[src/rtl/tone_sequencer.sv]
// Melody sequencer driving the one-hot tone bus and volume of the PWM tone generator.
// Optional song looping is enabled by defining TONE_SEQ_LOOP_EN.
module tone_sequencer #(
   parameter int unsigned TICK_DIV  = 100000,
   parameter int unsigned GAP_TICKS = 20,
   parameter int unsigned SONG_LEN  = 16
) (
   input  logic        clk,
   input  logic        rst_n,
   input  logic        start_i,
   input  logic        stop_i,
   input  logic        loop_i,
   input  logic [7:0]  vol_in_i,
   input  logic        wr_en_i,
   input  logic [3:0]  wr_addr_i,
   input  logic [12:0] wr_data_i,
   output logic [15:0] tone_o,
   output logic [7:0]  volume_o,
   output logic        busy_o,
   output logic        done_o,
   output logic [3:0]  note_idx_o
);

   localparam int unsigned TONE_W  = 16;
   localparam int unsigned VOL_W   = 8;
   localparam int unsigned IDX_W   = 4;
   localparam int unsigned ENTRIES = 16;
   localparam int unsigned PRE_W   = (TICK_DIV > 1) ? $clog2(TICK_DIV) : 1;
   localparam int unsigned REM_W   = (GAP_TICKS > 255) ? $clog2(GAP_TICKS + 1) : 8;

   localparam logic [1:0] S_IDLE  = 2'd0;
   localparam logic [1:0] S_FETCH = 2'd1;
   localparam logic [1:0] S_NOTE  = 2'd2;
   localparam logic [1:0] S_GAP   = 2'd3;

   typedef struct packed {
      logic       rest;
      logic [3:0] sel;
      logic [7:0] dur;
   } entry_t;

   entry_t              tbl_q [ENTRIES];
   entry_t              entry_c;
   logic [1:0]          state_q, state_d;
   logic [IDX_W-1:0]    idx_q, idx_d;
   logic [PRE_W-1:0]    pre_q, pre_d;
   logic [REM_W-1:0]    rem_q, rem_d;
   logic [TONE_W-1:0]   tone_q, tone_d;
   logic [VOL_W-1:0]    vol_q, vol_d;
   logic                busy_q, busy_d;
   logic                done_q, done_d;
   logic                tick_c, adv_c, end_c;

`ifndef TONE_SEQ_LOOP_EN
   logic unused_loop_c;
   assign unused_loop_c = loop_i;
`endif

   // Note table; writable in any state, contents only observed at FETCH
   always_ff @(posedge clk or negedge rst_n) begin
      if (!rst_n) begin
         for (int i = 0; i < int'(ENTRIES); i++) tbl_q[i] <= '0;
      end else if (wr_en_i) begin
         tbl_q[wr_addr_i] <= entry_t'(wr_data_i);
      end
   end

   assign entry_c = tbl_q[idx_q];

   always_ff @(posedge clk or negedge rst_n) begin
      if (!rst_n) begin
         state_q <= S_IDLE;
         idx_q   <= '0;
         pre_q   <= '0;
         rem_q   <= '0;
         tone_q  <= '0;
         vol_q   <= '0;
         busy_q  <= 1'b0;
         done_q  <= 1'b0;
      end else begin
         state_q <= state_d;
         idx_q   <= idx_d;
         pre_q   <= pre_d;
         rem_q   <= rem_d;
         tone_q  <= tone_d;
         vol_q   <= vol_d;
         busy_q  <= busy_d;
         done_q  <= done_d;
      end
   end

   // Next state and registered output values; rem_q counts ticks left in the segment
   always_comb begin
      state_d = state_q;
      idx_d   = idx_q;
      pre_d   = pre_q;
      rem_d   = rem_q;
      tone_d  = tone_q;
      busy_d  = busy_q;
      done_d  = 1'b0;
      adv_c   = 1'b0;
      end_c   = 1'b0;
      tick_c  = (pre_q == PRE_W'(TICK_DIV - 1));

      case (state_q)
         S_IDLE: begin
            if (start_i && !stop_i) begin
               state_d = S_FETCH;
               idx_d   = '0;
               pre_d   = '0;
               busy_d  = 1'b1;
               tone_d  = '0;
            end
         end
         S_FETCH: begin
            if (entry_c.dur == '0) begin
               end_c = 1'b1;
            end else begin
               state_d = S_NOTE;
               rem_d   = REM_W'(entry_c.dur);
               pre_d   = '0;
               tone_d  = entry_c.rest ? '0 : (TONE_W'(1) << entry_c.sel);
            end
         end
         S_NOTE: begin
            if (tick_c) begin
               pre_d = '0;
               if (rem_q == REM_W'(1)) begin
                  if (GAP_TICKS == 0) begin
                     adv_c = 1'b1;
                  end else begin
                     state_d = S_GAP;
                     rem_d   = REM_W'(GAP_TICKS);
                     tone_d  = '0;
                  end
               end else begin
                  rem_d = rem_q - REM_W'(1);
               end
            end else begin
               pre_d = pre_q + PRE_W'(1);
            end
         end
         S_GAP: begin
            if (tick_c) begin
               pre_d = '0;
               if (rem_q == REM_W'(1)) adv_c = 1'b1;
               else                    rem_d = rem_q - REM_W'(1);
            end else begin
               pre_d = pre_q + PRE_W'(1);
            end
         end
         default: state_d = S_IDLE;
      endcase

      if (adv_c) begin
         if (idx_q == IDX_W'(SONG_LEN - 1)) begin
            end_c = 1'b1;
         end else begin
            state_d = S_FETCH;
            idx_d   = idx_q + IDX_W'(1);
            tone_d  = '0;
         end
      end

      if (end_c) begin
         tone_d = '0;
`ifdef TONE_SEQ_LOOP_EN
         if (loop_i) begin
            state_d = S_FETCH;
            idx_d   = '0;
         end else begin
            state_d = S_IDLE;
            busy_d  = 1'b0;
            done_d  = 1'b1;
         end
`else
         state_d = S_IDLE;
         busy_d  = 1'b0;
         done_d  = 1'b1;
`endif
      end

      // Abort overrides everything, including a completion on the same edge
      if (stop_i && (state_q != S_IDLE)) begin
         state_d = S_IDLE;
         tone_d  = '0;
         busy_d  = 1'b0;
         done_d  = 1'b0;
      end

      vol_d = (tone_d != '0) ? vol_in_i : '0;
   end

   assign tone_o     = tone_q;
   assign volume_o   = vol_q;
   assign busy_o     = busy_q;
   assign done_o     = done_q;
   assign note_idx_o = idx_q;

endmodule

[config.mk]
export PLATFORM = asap7
export DESIGN_NAME = tone_sequencer
export DESIGN_NICKNAME = d
export VERILOG_FILES = /design/src/rtl/tone_sequencer.sv
export SDC_FILE = /design/constraint.sdc
export NUM_CORES = 1
export LEC_CHECK = 0
export BUFFER_PORTS_ARGS = -buffer_cell BUFx2_ASAP7_75t_R
export CAP_MARGIN = 10
export CORE_ASPECT_RATIO = 0.8
export CORE_MARGIN = 1
export CORE_UTILIZATION = 40
export CORNER = BC
export DETAILED_ROUTE_END_ITERATION = 10
export GPL_TIMING_DRIVEN = 0
export REMOVE_ABC_BUFFERS = 1
export SYNTH_ARGS = -nofsm -noshare
export SYNTH_HDL_FRONTEND = slang
export SYNTH_SLANG_ARGS = --single-unit
[constraint.sdc]
# times in ps, capacitances in fF
create_clock -name clk -period 346 [get_ports clk]
set_input_delay 34.6 -clock clk [delete_from_list [all_inputs] [get_ports clk]]
set_output_delay 34.6 -clock clk [all_outputs]
set_load 5 [all_outputs]
==> flow_metrics.env, run 1 <==
export IMPL_required_ps=406
export IMPL_min_to="tbl_q[25]"
export IMPL_fin_crit_sh_pct=108
export IMPL_nNetsFinal=1770
export IMPL_drtPass1Iterations=4
export IMPL_hold_class="in2reg"
export IMPL_period_needed_ps=373
export IMPL_r2r_cells=13
export IMPL_worstPathArrival_ps=433
export IMPL_synth_seq_cells=265
export IMPL_start_kind="flip-flop"
export IMPL_crit_path_top_delay_cell="DFFASRHQNx1"
export IMPL_ys_types=38
export IMPL_viasPerCell=7.60
export IMPL_status="finished with violations"
export IMPL_synth_xor_xnor_area_share_pct=0.313
export IMPL_drv_cap=0
export IMPL_drc=0
export IMPL_p_leak_uw=0.123
export IMPL_core_um2=505
export IMPL_drt_wl_total_mm=5.09
export IMPL_detailed_place_hpwl_mm=2.98
export IMPL_drt_wirelength_per_cell_um=2.63
export IMPL_synth_comb_area_leader="compound AO/OA/AOI/OAI gates"
export IMPL_finalSetupTns_ps=-393
export IMPL_drive_gt1_share_pct=26.9
export IMPL_diodes=0
export IMPL_synth_flop_cell="DFFASRHQNx1"
export IMPL_cts_tree="done"
export IMPL_hp_start="wr_data_i[12]"
export IMPL_relSlewSlack_pct=33.8
export IMPL_setup_ws_ps=-27.3
export IMPL_wl_m2_mm=2.04
export IMPL_synthCells=1405
export IMPL_vias=14700
export IMPL_slowest_delay_ps=49
export IMPL_async_flop_share_pct=100
export IMPL_seq_area_frac_synth_pct=49.0
export IMPL_grtUsageTotal_pct=9.83
export IMPL_fillers=2468
export IMPL_r2r_slack_ps=-27
export IMPL_dp_cells=1815
export IMPL_clk_pin_slew_ps=16
export IMPL_grt_overflow=0
export IMPL_synth_adder_area_share_pct=0
export IMPL_final_cell_count_no_fill=1935
export IMPL_fp_dieW_um=27.3
export IMPL_numCtsBuffers=16
export IMPL_worst_setup_path_type="reg2reg"
export IMPL_endpoint_kind="flip-flop"
export IMPL_grt_pass1_wl_mm=7.53
export IMPL_drtAntennaViolNets=0
export IMPL_wl_m3_mm=2.43
export IMPL_setup_viol=36
export IMPL_die_y_um=22.2
export IMPL_violations="negative setup slack"
export IMPL_ff_latch_area_um2=100
export IMPL_path_max_fanout=8
export IMPL_cts_buffer_depth=3
export IMPL_r2r_end="volume_o[4]"
export IMPL_fp_row_count=74
export IMPL_multi_input_area_um2=91.3
export IMPL_ir_drop_uv=4650
export IMPL_wl_m4_um=535
export IMPL_worst_slew_pin_slew_ps=212
export IMPL_syn_area_um2=205
export IMPL_drv_slew=0
export IMPL_rsz0062_at_grt="true"
export IMPL_drt_iter0_drc=324
export IMPL_initial_core_util_pct=40.6
export IMPL_gp_congestion=0.570
export IMPL_cts_num_sinks=265
export IMPL_num_io_pins=61
export IMPL_skew_ps=8.39
export IMPL_reg2reg_from="note_idx_o[0]"
export IMPL_fmax_mhz=2680
export IMPL_clk_latency_ps=69
export IMPL_h_tree_depth=1
export IMPL_finalPower_uw=3570
export IMPL_die_area_um2=607
export IMPL_final_hold_violation_count=0
export IMPL_cts_root_buf="BUFx8"
export IMPL_ys_warn_count=1
export IMPL_grt_pass1_vias=12600
export IMPL_holdPathStages=2
export IMPL_crit_chain="BUFx12, BUFx12f, CKINVDCx16, AND2x4, AOI221x1, OA33x2, OR4x1, BUFx3, OA21x2, AND3x1, AO211x2, OR4x2, AND3x2"
export IMPL_mostFrequentLayoutCells="265 x DFFASRHQNx1, 265 x TIEHIx1, 191 x AO21x1, 162 x NAND2x1, 131 x OA21x2"
export IMPL_grt_max_degree=105
export IMPL_synth_compound_area_share_pct=24.1
export IMPL_area_growth_pct=15.1
export IMPL_synth_simple_area_share_pct=19.6
export IMPL_numPortBuffers=59
export IMPL_avgSynthCellArea_um2=0.146
export IMPL_p_per_area_mw_per_mm2=15100
kinds of logic after synthesis:
logic type | Yosys count
compound gates | 468
xor+xnor | 4
buf+inv | 214
flops | 265
other cells | 1
simple gates | 453
flip-flops by register name, summed over array words and instances (netlist names):
| signal | flops |
|---|---|
| tbl_q | 208 |
| busy_o | 1 |
| state_q | 2 |
| done_o | 1 |
| rem_q | 8 |
| tone_o | 16 |
| volume_o | 8 |
| note_idx_o | 4 |
| pre_q | 17 |
timing repair:
item,4_1_cts,5_1_grt
pin swaps,32,19
setup buffers,43,2
resized for setup,38,5
hold buffers,34,2
gates cloned,10,1
endpoints found under the hold margin,116,5
endpoints found under the setup margin,55,42
critical path, delay by kind of cell, from the launching register on:
| kind | cells | cell delay, ps |
|---|---|---|
| AO/OA/AOI/OAI | 4 | 89 |
| AND/OR/NAND/NOR | 5 | 131 |
| buffers and inverters | 4 | 69 |
| flip-flops | 1 | 49 |
through the flow:
step	hold WS [ps]	util [%]	setup slack [ps]	cell area (um2)
final	2.84	46.7	-27.3	236
after global routing	1.33	46.7	-29.5	236
after CTS	0.0300	46.6	-13.0	235
after detailed placement	38.3	43.5	-213	220
after global placement	42.4	42.9	-620	217
after floorplan	17.7	-	-405	207
worst max path at each step:
stage                  start          end  slack, ps  cells after the start
6_report       note_idx_o[0]  volume_o[4]        -27                     13
3_3_place_gp   note_idx_o[0]  volume_o[4]       -620                     10
5_1_grt        note_idx_o[0]  volume_o[4]        -29                     12
3_5_place_dp   note_idx_o[0]  volume_o[4]       -213                     12
2_1_floorplan  note_idx_o[0]     pre_q[6]       -405                     10
4_1_cts        note_idx_o[0]  volume_o[4]        -13                     12
cell type report:
cell class	instances	area share, %
inverters	106	2.15
repair inverters	4	0.192
multi-input cells	928	38.7
repair buffers	153	6.29
clock inverters	5	0.253
tie cells	265	4.91
well taps	186	2.30
flip-flops and latches	265	42.6
clock buffers	23	2.60
synth_stat cells (2+ instances only):
cell | number | area [um2]
DFFASRHQNx1 | 265 | 100
AO21x1 | 192 | 16.8
NAND2x1 | 164 | 14.3
OA21x2 | 128 | 13.1
NOR2x1 | 107 | 9.36
INVx1 | 104 | 4.55
BUFx2 | 84 | 6.12
AND2x2 | 74 | 6.47
AND3x1 | 45 | 3.94
OA211x2 | 33 | 3.85
AOI21x1 | 31 | 3.62
AO32x1 | 18 | 2.10
AND4x1 | 16 | 1.63
OAI21x1 | 14 | 1.63
OR3x1 | 14 | 1.22
AO221x1 | 12 | 1.75
BUFx3 | 11 | 0.962
AOI221x1 | 10 | 2.04
OR2x2 | 10 | 0.875
OR4x1 | 10 | 1.02
OA33x2 | 9 | 1.31
OAI22x1 | 9 | 1.31
AND3x2 | 8 | 0.816
BUFx6f | 7 | 1.02
BUFx12f | 4 | 1.05
OA22x2 | 4 | 0.583
XNOR2x2 | 4 | 0.642
AND5x1 | 3 | 0.350
AOI211x1 | 3 | 0.525
AOI22x1 | 2 | 0.292
BUFx4f | 2 | 0.233
INVx2 | 2 | 0.117
layer usage:
layer  track usage (%)  share of wire (%)  up-vias
M1                   -                  -     5178
M5                1.20                1.7        0
M4                2.05                 11       60
M7                   0                  0        -
M2                25.7                 40     8515
M3                19.3                 48      960
M6                   0                  0        0
power by group:
| part | switching [uW] | internal (uW) | total [uW] |
|---|---|---|---|
| combinational | 535 | 575 | 1110 |
| clock | 438 | 509 | 947 |
| sequential | 203 | 1310 | 1520 |
Power figures use the tool's default switching activity.
==> inputs of run 2 (changes only) <==
--- a/config.mk
+++ b/config.mk
@@ -13,7 +13,6 @@
 export CORNER = BC
 export DETAILED_ROUTE_END_ITERATION = 10
 export GPL_TIMING_DRIVEN = 0
-export REMOVE_ABC_BUFFERS = 1
 export SYNTH_ARGS = -nofsm -noshare
 export SYNTH_HDL_FRONTEND = slang
 export SYNTH_SLANG_ARGS = --single-unit
==> run 2 against run 1 <==
The flow still finishes with violations (negative setup slack). Core utilization increased by 0.46 points. Largest power group unchanged. Die area unchanged. Power fell by 0.78%. Sequential power barely moved. Via count grew 5.2%. Maximum frequency rose by 5.2%. Combinational power about the same. Sequential share of layout area down 0.41 points.
==> flow_metrics.env, run 2 (synthesis gave the netlist of run 1 again) <==
export IMPL_drt_iter0_drc=345
export IMPL_drt_wirelength_per_cell_um=2.75
export IMPL_fin_crit_sh_pct=103
export IMPL_grt_max_degree=87
export IMPL_die_y_um=22.2
export IMPL_setup_viol=11
export IMPL_grt_pass1_vias=13100
export IMPL_cts_root_buf="BUFx8"
export IMPL_status="finished with violations"
export IMPL_mostFrequentLayoutCells="265 x DFFASRHQNx1, 265 x TIEHIx1, 192 x AO21x1, 166 x BUFx2, 160 x NAND2x1"
export IMPL_grt_overflow=0
export IMPL_vias=15500
export IMPL_final_cell_count_no_fill=1986
export IMPL_skew_ps=7.36
export IMPL_violations="negative setup slack"
export IMPL_diodes=0
export IMPL_nNetsFinal=1823
export IMPL_dp_cells=1915
export IMPL_drt_wl_total_mm=5.45
export IMPL_worst_slew_pin_slew_ps=273
export IMPL_numCtsBuffers=15
export IMPL_clk_pin_slew_ps=14
export IMPL_endpoint_kind="flip-flop"
export IMPL_numPortBuffers=57
export IMPL_worst_setup_path_type="reg2reg"
export IMPL_drc=0
export IMPL_period_needed_ps=355
export IMPL_cts_tree="done"
export IMPL_fmax_mhz=2820
export IMPL_cts_num_sinks=265
export IMPL_worstPathArrival_ps=404
export IMPL_pre_cts_slack_ps=-23.9
export IMPL_drv_slew=0
export IMPL_startpoint="note_idx_o[2]"
export IMPL_fp_dieW_um=27.3
export IMPL_drtAntennaViolNets=0
export IMPL_postLayoutCoreUtil_pct=47.2
export IMPL_h_tree_depth=1
export IMPL_rsz0062_at_grt="true"
export IMPL_reg2reg_from="note_idx_o[2]"
export IMPL_viasPerCell=7.79
export IMPL_relSlewSlack_pct=14.8
export IMPL_num_io_pins=61
export IMPL_fp_row_count=74
export IMPL_drtPass1Iterations=4
export IMPL_detailed_place_hpwl_mm=3.91
export IMPL_drive_gt1_share_pct=28.9
export IMPL_gp_congestion=0.608
export IMPL_p_leak_uw=0.123
export IMPL_start_kind="flip-flop"
export IMPL_cts_buffer_depth=3
export IMPL_core_um2=505
export IMPL_p_per_area_mw_per_mm2=14900
export IMPL_hp_start="wr_data_i[5]"
export IMPL_largest_reg_flops=208
export IMPL_regMostFlops="tbl_q"
export IMPL_die_area_um2=607
export IMPL_ir_drop_uv=4760
export IMPL_holdWs_ps=2.83
export IMPL_clk_latency_ps=67
export IMPL_setup_ws_ps=-8.93
export IMPL_hold_class="in2reg"
export IMPL_initial_core_util_pct=40.6
export IMPL_required_ps=395
export IMPL_grtUsageTotal_pct=10.4
export IMPL_path_max_fanout=10
export IMPL_fillers=2572
export IMPL_drv_cap=0
export IMPL_final_hold_violation_count=0
export IMPL_area_growth_pct=16.2
export IMPL_finalPower_uw=3540
export IMPL_grt_pass1_wl_mm=7.94
run 2: worst paths after layout:
kind / to / slack (ps) / cells after the start
max in group asynchronous: tbl_q[106] / 186 / 6
worst max-delay path: volume_o[1] / -9 / 12
worst min register to register: pre_q[9] / 44 / 1
min in group asynchronous: pre_q[10] / 10 / 5
worst min-delay path: tbl_q[109] / 3 / 3
worst max register to register: volume_o[1] / -9 / 12
run 2: critical path, stage by stage, from the launching register on:
cell         delay, ps
DFFASRHQNx1         45
BUFx4f              23
AND2x2              24
BUFx2               25
AO32x1              28
OA33x2              33
OR4x1               31
OR2x2               18
BUFx6f              15
AOI21x1             18
AO211x2             27
OR4x2               20
AND3x2              24
run 2: final cells by class:
type	instances	area, um2	area share, %
repair buffers	106	8.89	3.73
inverters	106	4.68	1.96
flip-flops and latches	265	100	42.2
clock inverters	2	0.175	0.0735
clock buffers	23	5.90	2.48
multi-input cells	925	90.9	38.2
well taps	186	5.42	2.28
plain buffers	108	10.1	4.25
tie cells	265	11.6	4.87
run 2: layer usage:
layer | routed length [um] | share of wire (%) | track usage, % | vias to the layer above
M3 | 2600 | 48 | 20.3 | 1087
M5 | 69 | 1.3 | 0.883 | 4
M6 | 1 | 0.018 | 0 | 0
M1 | - | - | - | 5276
M2 | 2160 | 40 | 27.3 | 9022
M4 | 618 | 11 | 2.76 | 85
M7 | 0 | 0 | 0 | -
run 2: what timing repair did:
item / in CTS / in global routing
hold buffers: 34 / 0
hold endpoints to repair: 121 / 0
gates resized for setup: 28 / 15
cloned: 2 / 1
pin swaps: 8 / 22
setup endpoints to repair: 41 / 38
setup buffers: 3 / 6
run 2: stage by stage:
| step | setup TNS, ps | instance area [um2] |
|---|---|---|
| floorplan | 0 | 216 |
| global placement | -7752 | 226 |
| detailed placement | -404 | 227 |
| CTS | -51.9 | 237 |
| global route | -152 | 238 |
| finish | -71.9 | 238 |
run 2: power breakdown:
part | switching (uW) | total (uW) | internal (uW)
Sequential | 196 | 1510 | 1310
Clock | 415 | 894 | 479
Combinational | 555 | 1140 | 586
